[config.mk]
export PLATFORM = asap7
export DESIGN_NAME = fill_position_ledger
export DESIGN_NICKNAME = d
export VERILOG_FILES = /design/src/rtl/fill_position_ledger.sv
export SDC_FILE = /design/constraint.sdc
export NUM_CORES = 2
export LEC_CHECK = 0
export ABC_AREA = 0
export BUFFER_PORTS_ARGS = -buffer_cell BUFx2_ASAP7_75t_R
export CELL_PAD_IN_SITES_DETAIL_PLACEMENT = 0
export CELL_PAD_IN_SITES_GLOBAL_PLACEMENT = 1
export CORE_MARGIN = 1
export CORE_UTILIZATION = 36
export CORNER = TC
export CTS_CLUSTER_SIZE = 16
export DETAILED_ROUTE_END_ITERATION = 8
export HOLD_SLACK_MARGIN = 10.0
export PLACE_DENSITY = 0.66
export SYNTH_ARGS = -nofsm -noshare
export SYNTH_HDL_FRONTEND = slang
export SYNTH_SLANG_ARGS = --single-unit
[constraint.sdc]
# times in ps, capacitances in fF
create_clock -name clk -period 1644 [get_ports clk]
set_input_delay 82.2 -clock clk [delete_from_list [all_inputs] [get_ports clk]]
set_output_delay 82.2 -clock clk [all_outputs]
set_load 3 [all_outputs]
[src/rtl/fill_position_ledger.sv]
// fill_position_ledger
//   Consumes the order manager's fill stream and keeps a per-symbol signed net
//   position table (buys add, sells subtract). Each fill produces one position
//   report over a valid/ready handshake. A registered query port serves the
//   risk logic. An input FIFO absorbs fill bursts because the producer cannot
//   be stalled.
//
// Ports
//   clk, rst_n        clock, asynchronous active-low reset
//   exec_*            fill strobe + symbol/volume/side (0 = buy, 1 = sell), no ready
//   rpt_*             position report: valid/ready, symbol, position, new, sat, err
//   qry_valid/symbol  position query strobe and symbol
//   qry_resp_valid    response one cycle after qry_valid, with qry_hit/qry_position
//   fill_count        fills applied (wraps)
//   drop_count        fills lost to a full FIFO (saturating)
//   err_count         fills rejected because the table was full (saturating)
//   dbg_state         current FSM state (0 IDLE, 1 LOOKUP, 2 UPDATE, 3 REPORT)
//
// Handshake: a report transfers on a rising edge where rpt_valid && rpt_ready;
// while rpt_valid is high and rpt_ready is low every rpt_* field holds stable.

module fill_position_ledger #(
  parameter int SYMBOL_WIDTH = 32,
  parameter int VOLUME_WIDTH = 32,
  parameter int POS_WIDTH    = 40,
  parameter int NUM_SLOTS    = 16,
  parameter int FIFO_DEPTH   = 8
) (
  input  logic                    clk,
  input  logic                    rst_n,
  input  logic                    exec_valid,
  input  logic [SYMBOL_WIDTH-1:0] exec_symbol,
  input  logic [VOLUME_WIDTH-1:0] exec_volume,
  input  logic                    exec_side,
  output logic                    rpt_valid,
  input  logic                    rpt_ready,
  output logic [SYMBOL_WIDTH-1:0] rpt_symbol,
  output logic [POS_WIDTH-1:0]    rpt_position,
  output logic                    rpt_new,
  output logic                    rpt_sat,
  output logic                    rpt_err,
  input  logic                    qry_valid,
  input  logic [SYMBOL_WIDTH-1:0] qry_symbol,
  output logic                    qry_resp_valid,
  output logic                    qry_hit,
  output logic [POS_WIDTH-1:0]    qry_position,
  output logic [31:0]             fill_count,
  output logic [15:0]             drop_count,
  output logic [15:0]             err_count,
  output logic [1:0]              dbg_state
);

  localparam int SW = (NUM_SLOTS > 1) ? $clog2(NUM_SLOTS) : 1;
  localparam int AW = (FIFO_DEPTH > 1) ? $clog2(FIFO_DEPTH) : 1;
  localparam int CW = AW + 1;
  localparam logic [POS_WIDTH-1:0] POS_MAX = {1'b0, {(POS_WIDTH-1){1'b1}}};
  localparam logic [POS_WIDTH-1:0] POS_MIN = {1'b1, {(POS_WIDTH-1){1'b0}}};

  typedef enum logic [1:0] {S_IDLE = 2'd0, S_LOOKUP = 2'd1, S_UPDATE = 2'd2, S_REPORT = 2'd3} state_t;

  state_t state_q, state_d;

  // Fill inputs are staged one cycle before entering the FIFO.
  logic                    in_valid_q, in_valid_d;
  logic [SYMBOL_WIDTH-1:0] in_symbol_q, in_symbol_d;
  logic [VOLUME_WIDTH-1:0] in_volume_q, in_volume_d;
  logic                    in_side_q, in_side_d;

  logic [FIFO_DEPTH-1:0][SYMBOL_WIDTH-1:0] fifo_sym_q, fifo_sym_d;
  logic [FIFO_DEPTH-1:0][VOLUME_WIDTH-1:0] fifo_vol_q, fifo_vol_d;
  logic [FIFO_DEPTH-1:0]                   fifo_side_q, fifo_side_d;
  logic [AW-1:0]                           wr_ptr_q, wr_ptr_d, rd_ptr_q, rd_ptr_d;
  logic [CW-1:0]                           fifo_cnt_q, fifo_cnt_d;

  logic [SYMBOL_WIDTH-1:0] wk_sym_q, wk_sym_d;
  logic [VOLUME_WIDTH-1:0] wk_vol_q, wk_vol_d;
  logic                    wk_side_q, wk_side_d;

  logic          lk_hit_q, lk_hit_d, lk_free_q, lk_free_d;
  logic [SW-1:0] lk_hit_idx_q, lk_hit_idx_d, lk_free_idx_q, lk_free_idx_d;

  logic [NUM_SLOTS-1:0]                   slot_vld_q, slot_vld_d;
  logic [NUM_SLOTS-1:0][SYMBOL_WIDTH-1:0] slot_sym_q, slot_sym_d;
  logic [NUM_SLOTS-1:0][POS_WIDTH-1:0]    slot_pos_q, slot_pos_d;

  logic                    rpt_valid_q, rpt_valid_d;
  logic [SYMBOL_WIDTH-1:0] rpt_symbol_q, rpt_symbol_d;
  logic [POS_WIDTH-1:0]    rpt_position_q, rpt_position_d;
  logic                    rpt_new_q, rpt_new_d, rpt_sat_q, rpt_sat_d, rpt_err_q, rpt_err_d;

  logic                    qry_resp_valid_q, qry_resp_valid_d;
  logic                    qry_hit_q, qry_hit_d;
  logic [POS_WIDTH-1:0]    qry_position_q, qry_position_d;

  logic [31:0] fill_count_q, fill_count_d;
  logic [15:0] drop_count_q, drop_count_d, err_count_q, err_count_d;

  // Combinational table searches
  logic          lk_hit_c, lk_free_c, qry_hit_c;
  logic [SW-1:0] lk_hit_idx_c, lk_free_idx_c;
  logic [POS_WIDTH-1:0] qry_pos_c;

  always_comb begin
    lk_hit_c      = 1'b0;
    lk_hit_idx_c  = '0;
    lk_free_c     = 1'b0;
    lk_free_idx_c = '0;
    qry_hit_c     = 1'b0;
    qry_pos_c     = '0;
    for (int i = 0; i < NUM_SLOTS; i++) begin
      if (slot_vld_q[i] && (slot_sym_q[i] == wk_sym_q) && !lk_hit_c) begin
        lk_hit_c     = 1'b1;
        lk_hit_idx_c = SW'(i);
      end
      // First free slot found scanning upward is the lowest index.
      if (!slot_vld_q[i] && !lk_free_c) begin
        lk_free_c     = 1'b1;
        lk_free_idx_c = SW'(i);
      end
      if (slot_vld_q[i] && (slot_sym_q[i] == qry_symbol) && !qry_hit_c) begin
        qry_hit_c = 1'b1;
        qry_pos_c = slot_pos_q[i];
      end
    end
  end

  // Position arithmetic at POS_WIDTH+1 bits so overflow is visible as a
  // disagreement between the top two bits.
  logic [POS_WIDTH-1:0] old_pos;
  logic [POS_WIDTH:0]   old_ext, vol_ext, sum_ext;
  logic                 ovf;
  logic [POS_WIDTH-1:0] pos_new;

  always_comb begin
    old_pos = lk_hit_q ? slot_pos_q[lk_hit_idx_q] : '0;
    old_ext = {old_pos[POS_WIDTH-1], old_pos};
    vol_ext = {{(POS_WIDTH+1-VOLUME_WIDTH){1'b0}}, wk_vol_q};
    sum_ext = wk_side_q ? (old_ext - vol_ext) : (old_ext + vol_ext);
    ovf     = sum_ext[POS_WIDTH] ^ sum_ext[POS_WIDTH-1];
    if (ovf) pos_new = sum_ext[POS_WIDTH] ? POS_MIN : POS_MAX;
    else     pos_new = sum_ext[POS_WIDTH-1:0];
  end

  logic fifo_full, fifo_empty, push, pop;

  always_comb begin
    fifo_full  = (fifo_cnt_q == CW'(FIFO_DEPTH));
    fifo_empty = (fifo_cnt_q == '0);
    // Push is refused on a full FIFO even if a pop happens this cycle.
    push = in_valid_q && !fifo_full;
    pop  = (state_q == S_IDLE) && !fifo_empty;

    in_valid_d  = exec_valid;
    in_symbol_d = exec_symbol;
    in_volume_d = exec_volume;
    in_side_d   = exec_side;

    fifo_sym_d  = fifo_sym_q;
    fifo_vol_d  = fifo_vol_q;
    fifo_side_d = fifo_side_q;
    wr_ptr_d    = wr_ptr_q;
    rd_ptr_d    = rd_ptr_q;
    fifo_cnt_d  = fifo_cnt_q + CW'(push) - CW'(pop);

    state_d       = state_q;
    wk_sym_d      = wk_sym_q;
    wk_vol_d      = wk_vol_q;
    wk_side_d     = wk_side_q;
    lk_hit_d      = lk_hit_q;
    lk_hit_idx_d  = lk_hit_idx_q;
    lk_free_d     = lk_free_q;
    lk_free_idx_d = lk_free_idx_q;
    slot_vld_d    = slot_vld_q;
    slot_sym_d    = slot_sym_q;
    slot_pos_d    = slot_pos_q;

    rpt_valid_d    = rpt_valid_q;
    rpt_symbol_d   = rpt_symbol_q;
    rpt_position_d = rpt_position_q;
    rpt_new_d      = rpt_new_q;
    rpt_sat_d      = rpt_sat_q;
    rpt_err_d      = rpt_err_q;

    fill_count_d = fill_count_q;
    drop_count_d = drop_count_q;
    err_count_d  = err_count_q;

    qry_resp_valid_d = qry_valid;
    qry_hit_d        = qry_hit_q;
    qry_position_d   = qry_position_q;
    if (qry_valid) begin
      // Reads the table as it stands before this cycle's write.
      qry_hit_d      = qry_hit_c;
      qry_position_d = qry_pos_c;
    end

    if (push) begin
      fifo_sym_d[wr_ptr_q]  = in_symbol_q;
      fifo_vol_d[wr_ptr_q]  = in_volume_q;
      fifo_side_d[wr_ptr_q] = in_side_q;
      wr_ptr_d              = wr_ptr_q + AW'(1);
    end
    if (in_valid_q && fifo_full && (drop_count_q != 16'hFFFF)) begin
      drop_count_d = drop_count_q + 16'd1;
    end

    case (state_q)
      S_IDLE: begin
        if (pop) begin
          wk_sym_d  = fifo_sym_q[rd_ptr_q];
          wk_vol_d  = fifo_vol_q[rd_ptr_q];
          wk_side_d = fifo_side_q[rd_ptr_q];
          rd_ptr_d  = rd_ptr_q + AW'(1);
          state_d   = S_LOOKUP;
        end
      end
      S_LOOKUP: begin
        lk_hit_d      = lk_hit_c;
        lk_hit_idx_d  = lk_hit_idx_c;
        lk_free_d     = lk_free_c;
        lk_free_idx_d = lk_free_idx_c;
        state_d       = S_UPDATE;
      end
      S_UPDATE: begin
        rpt_valid_d    = 1'b1;
        rpt_symbol_d   = wk_sym_q;
        rpt_new_d      = 1'b0;
        rpt_sat_d      = 1'b0;
        rpt_err_d      = 1'b0;
        rpt_position_d = '0;
        if (lk_hit_q) begin
          slot_pos_d[lk_hit_idx_q] = pos_new;
          rpt_position_d           = pos_new;
          rpt_sat_d                = ovf;
          fill_count_d             = fill_count_q + 32'd1;
        end else if (lk_free_q) begin
          slot_vld_d[lk_free_idx_q] = 1'b1;
          slot_sym_d[lk_free_idx_q] = wk_sym_q;
          slot_pos_d[lk_free_idx_q] = pos_new;
          rpt_position_d            = pos_new;
          rpt_sat_d                 = ovf;
          rpt_new_d                 = 1'b1;
          fill_count_d              = fill_count_q + 32'd1;
        end else begin
          rpt_err_d = 1'b1;
          if (err_count_q != 16'hFFFF) err_count_d = err_count_q + 16'd1;
        end
        state_d = S_REPORT;
      end
      S_REPORT: begin
        if (rpt_ready) begin
          rpt_valid_d = 1'b0;
          state_d     = S_IDLE;
        end
      end
      default: state_d = S_IDLE;
    endcase
  end

  always_ff @(posedge clk or negedge rst_n) begin
    if (!rst_n) begin
      state_q          <= S_IDLE;
      in_valid_q       <= 1'b0;
      in_symbol_q      <= '0;
      in_volume_q      <= '0;
      in_side_q        <= 1'b0;
      fifo_sym_q       <= '0;
      fifo_vol_q       <= '0;
      fifo_side_q      <= '0;
      wr_ptr_q         <= '0;
      rd_ptr_q         <= '0;
      fifo_cnt_q       <= '0;
      wk_sym_q         <= '0;
      wk_vol_q         <= '0;
      wk_side_q        <= 1'b0;
      lk_hit_q         <= 1'b0;
      lk_hit_idx_q     <= '0;
      lk_free_q        <= 1'b0;
      lk_free_idx_q    <= '0;
      slot_vld_q       <= '0;
      slot_sym_q       <= '0;
      slot_pos_q       <= '0;
      rpt_valid_q      <= 1'b0;
      rpt_symbol_q     <= '0;
      rpt_position_q   <= '0;
      rpt_new_q        <= 1'b0;
      rpt_sat_q        <= 1'b0;
      rpt_err_q        <= 1'b0;
      qry_resp_valid_q <= 1'b0;
      qry_hit_q        <= 1'b0;
      qry_position_q   <= '0;
      fill_count_q     <= '0;
      drop_count_q     <= '0;
      err_count_q      <= '0;
    end else begin
      state_q          <= state_d;
      in_valid_q       <= in_valid_d;
      in_symbol_q      <= in_symbol_d;
      in_volume_q      <= in_volume_d;
      in_side_q        <= in_side_d;
      fifo_sym_q       <= fifo_sym_d;
      fifo_vol_q       <= fifo_vol_d;
      fifo_side_q      <= fifo_side_d;
      wr_ptr_q         <= wr_ptr_d;
      rd_ptr_q         <= rd_ptr_d;
      fifo_cnt_q       <= fifo_cnt_d;
      wk_sym_q         <= wk_sym_d;
      wk_vol_q         <= wk_vol_d;
      wk_side_q        <= wk_side_d;
      lk_hit_q         <= lk_hit_d;
      lk_hit_idx_q     <= lk_hit_idx_d;
      lk_free_q        <= lk_free_d;
      lk_free_idx_q    <= lk_free_idx_d;
      slot_vld_q       <= slot_vld_d;
      slot_sym_q       <= slot_sym_d;
      slot_pos_q       <= slot_pos_d;
      rpt_valid_q      <= rpt_valid_d;
      rpt_symbol_q     <= rpt_symbol_d;
      rpt_position_q   <= rpt_position_d;
      rpt_new_q        <= rpt_new_d;
      rpt_sat_q        <= rpt_sat_d;
      rpt_err_q        <= rpt_err_d;
      qry_resp_valid_q <= qry_resp_valid_d;
      qry_hit_q        <= qry_hit_d;
      qry_position_q   <= qry_position_d;
      fill_count_q     <= fill_count_d;
      drop_count_q     <= drop_count_d;
      err_count_q      <= err_count_d;
    end
  end

  assign rpt_valid      = rpt_valid_q;
  assign rpt_symbol     = rpt_symbol_q;
  assign rpt_position   = rpt_position_q;
  assign rpt_new        = rpt_new_q;
  assign rpt_sat        = rpt_sat_q;
  assign rpt_err        = rpt_err_q;
  assign qry_resp_valid = qry_resp_valid_q;
  assign qry_hit        = qry_hit_q;
  assign qry_position   = qry_position_q;
  assign fill_count     = fill_count_q;
  assign drop_count     = drop_count_q;
  assign err_count      = err_count_q;
  assign dbg_state      = state_q;

endmodule

==> flow_metrics.env <==
export IMPL_drtIter0Drc=3758
export IMPL_maxSlewHeadroom_pct=-13.92
export IMPL_place_hpwl_um=41070
export IMPL_fin_crit_sh_pct=70.20
export IMPL_hold_slack_ps=31.21
export IMPL_nets=14120
export IMPL_drc=0
export IMPL_grt_pass1_wl_um=85700
export IMPL_routed_via_density=9.351
export IMPL_dr_pass1_iters=5
export IMPL_synth_top_area_share_pct=43.54
export IMPL_tritoncts="done"
export IMPL_core_area_sq_um=4868
export IMPL_place_gp_congestion=0.6226
export IMPL_critPathKind="flip-flop to flip-flop"
export IMPL_grt_pass1_vias=110100
export IMPL_netlist_cell_type_count=56
export IMPL_diodes=0
export IMPL_r2r_end="slot_pos_q[206]$_DFFE_PN0P_"
export IMPL_path_clk_slew_ps=14
export IMPL_power_leakage_nw=1375
export IMPL_portBuffers=285
export IMPL_htreeDepth=4
export IMPL_worstReg2RegStart="lk_hit_idx_q[1]$_DFFE_PN0P_"
export IMPL_hold_violations=0
export IMPL_antenna_left=0
export IMPL_max_freq_mhz=866.4
export IMPL_hp_class="primary input to async pin"
export IMPL_postSynthCellCount=11960
export IMPL_nFillCells=23800
export IMPL_rsz0062_at_grt="false"
export IMPL_multi_input_area_sq_um=866.7
export IMPL_synth_top_cell_by_area="DFFASRHQNx1"
export IMPL_status="finished with violations"
export IMPL_avgSynthCellArea_sq_um=0.1473
export IMPL_grt_total_usage_pct=14.20
export IMPL_setup_viol=0
export IMPL_yosysMostFrequentCell="DFFASRHQNx1"
export IMPL_worst_setup_path_start_kind="flip-flop"
export IMPL_crit_required_ps=1738
export IMPL_postCtsSetupBuffers=0
export IMPL_setup_tns_ps=0
export IMPL_core_rowCount=258
export IMPL_die_x_um=71.95
export IMPL_die_area_sq_um=5176
export IMPL_synth_area_leaders="DFFASRHQNx1, NAND2x1, OA21x2"
export IMPL_cts_inserted_buffers=149
export IMPL_synth_flop_cell="DFFASRHQNx1"
export IMPL_placed_area_sq_um=1838
export IMPL_wl_per_cell_um=4.346
export IMPL_cts_sinks=2023
export IMPL_io_pin_count=286
export IMPL_cts_buffer_depth=4
export IMPL_totalWireLength_um=64380
export IMPL_tightestPinTransition_ps=364.5
export IMPL_period_needed_ps=1154
export IMPL_r2r_slack_ps=490
export IMPL_wl_m3_um=29920
export IMPL_wl_m2_um=23160
export IMPL_overflow=0
export IMPL_final_max_slew_violation_count=79
export IMPL_drive_gt1_share_pct=30.98
export IMPL_ys_warn_count=1
export IMPL_vdd_ir_drop_worst_mv=3.340
export IMPL_ctsRootBufferMaster="BUFx16f"
export IMPL_die_h_um=71.95
export IMPL_synthesis_area_sq_um=1761
export IMPL_violations="max-slew violations"
export IMPL_finalClockSkew_ps=12.85
export IMPL_initial_utilization_pct=36.19
export IMPL_ys_seq_area_share_pct=43.54
export IMPL_critPathMaxFanout=113
export IMPL_r2r_cells=16
export IMPL_drv_cap=0
export IMPL_dr_wl_m4_um=9749
export IMPL_ys_ff_latch=2023
export IMPL_preCtsSetupSlack_ps=614.5
export IMPL_synth_commonest_cells="DFFASRHQNx1, NAND2x1, OA21x2"
export IMPL_synthToLayoutAreaGrowth_pct=9.974
export IMPL_p_per_area_nw_per_um2=4444
export IMPL_insertion_delay_ps=130
export IMPL_vias=138500
export IMPL_final_setup_worst_slack_ps=489.8
export IMPL_critPathArrivalTime_ps=1248
export IMPL_end_kind="flip-flop"
export IMPL_seq_area_sq_um=766.9
export IMPL_grt_max_degree=175
export IMPL_design_area_sq_um=1937
export IMPL_async_flop_share_pct=100.0
flip-flops by register name (all words and copies together), names as in the netlist, 40 cells and up:
name / count
slot_pos_q: 640
slot_sym_q: 512
fifo_sym_q: 256
fifo_vol_q: 256
qry_position: 40
rpt_position: 40
worst max-delay path, cell delays in order (launching register included):
cell	delay (ps)
DFFASRHQNx1	74
BUFx6f	50
BUFx10	79
OA211x2	85
OR3x1	38
AO33x2	53
XOR2x2	45
AND3x1	31
AND2x2	26
OR3x1	19
NAND2x1	10
NOR2x1	27
AO221x1	107
AND2x2	76
BUFx3	71
NOR2x2	95
AOI22x1	34
through the flow:
step	total power, mW	utilization (%)	std cells
after global placement	6.993	37.75	14250
after detailed placement	6.999	37.75	14250
after CTS	8.504	39.74	14810
after floorplan	6.219	-	13980
final	8.608	39.79	14810
after global routing	8.798	39.79	14810
worst max-delay path by stage:
stage                                start                           to  slack [ps]
4_1_cts        lk_hit_idx_q[1]$_DFFE_PN0P_  slot_pos_q[136]$_DFFE_PN0P_         604
2_1_floorplan  lk_hit_idx_q[1]$_DFFE_PN0P_  slot_pos_q[304]$_DFFE_PN0P_         935
6_report       lk_hit_idx_q[1]$_DFFE_PN0P_  slot_pos_q[206]$_DFFE_PN0P_         490
3_5_place_dp   lk_hit_idx_q[1]$_DFFE_PN0P_  slot_pos_q[136]$_DFFE_PN0P_         614
3_3_place_gp   lk_hit_idx_q[1]$_DFFE_PN0P_  slot_pos_q[466]$_DFFE_PN0P_         617
5_1_grt        lk_hit_idx_q[1]$_DFFE_PN0P_  slot_pos_q[466]$_DFFE_PN0P_         508
cells by family (layout without fill, tap and decap cells):
family | Yosys count | count (layout) | synth area share (%)
flops | 2023 | 2023 | 43.54
compound gates | 4056 | 4056 | 26.82
xor+xnor | 685 | 685 | 6.239
fa+ha+maj | 21 | 21 | 0.1647
simple gates | 3085 | 3085 | 15.98
other cells | 1 | 2023 | 0.002483
buf+inv | 2086 | 2144 | 7.255
repair_timing:
action,4_1_cts,5_1_grt
resized for setup,0,0
hold endpoints to repair,101,0
endpoints found under the setup margin,0,0
hold buffers,386,0
cells in the final DEF, fill, tap and decap left out, types with 393 or more instances in the layout:
cell / count
NAND2x1: 1376
INVx1: 1010
AO21x1: 651
BUFx2: 675
AOI22x1: 407
OR3x1: 393
AND2x2: 444
DFFASRHQNx1: 2023
OA21x2: 1099
TIEHIx1: 2023
OA211x2: 651
metal layers:
metal	global-route usage, %	share of wire, %
M3	27.68	46
M7	0	0
M6	0.03185	0.064
M4	6.381	15
M2	33.62	36
M5	2.104	2.3
where the power goes:
part | total (mW) | switching [mW] | internal (mW)
clock | 1.50 | 0.563 | 0.936
sequential | 2.35 | 0.427 | 1.92
combinational | 4.76 | 2.82 | 1.95
layout make-up:
cell class	count	area share, %
clock buffer	166	3.499
clock inverter	6	0.03989
inverter	1026	2.333
multi-input combinational	7847	44.74
sequential	2023	39.59
tap	776	1.168
tie	2023	4.568
timing repair buffer	946	4.059
(Power assumes the default switching activity.)
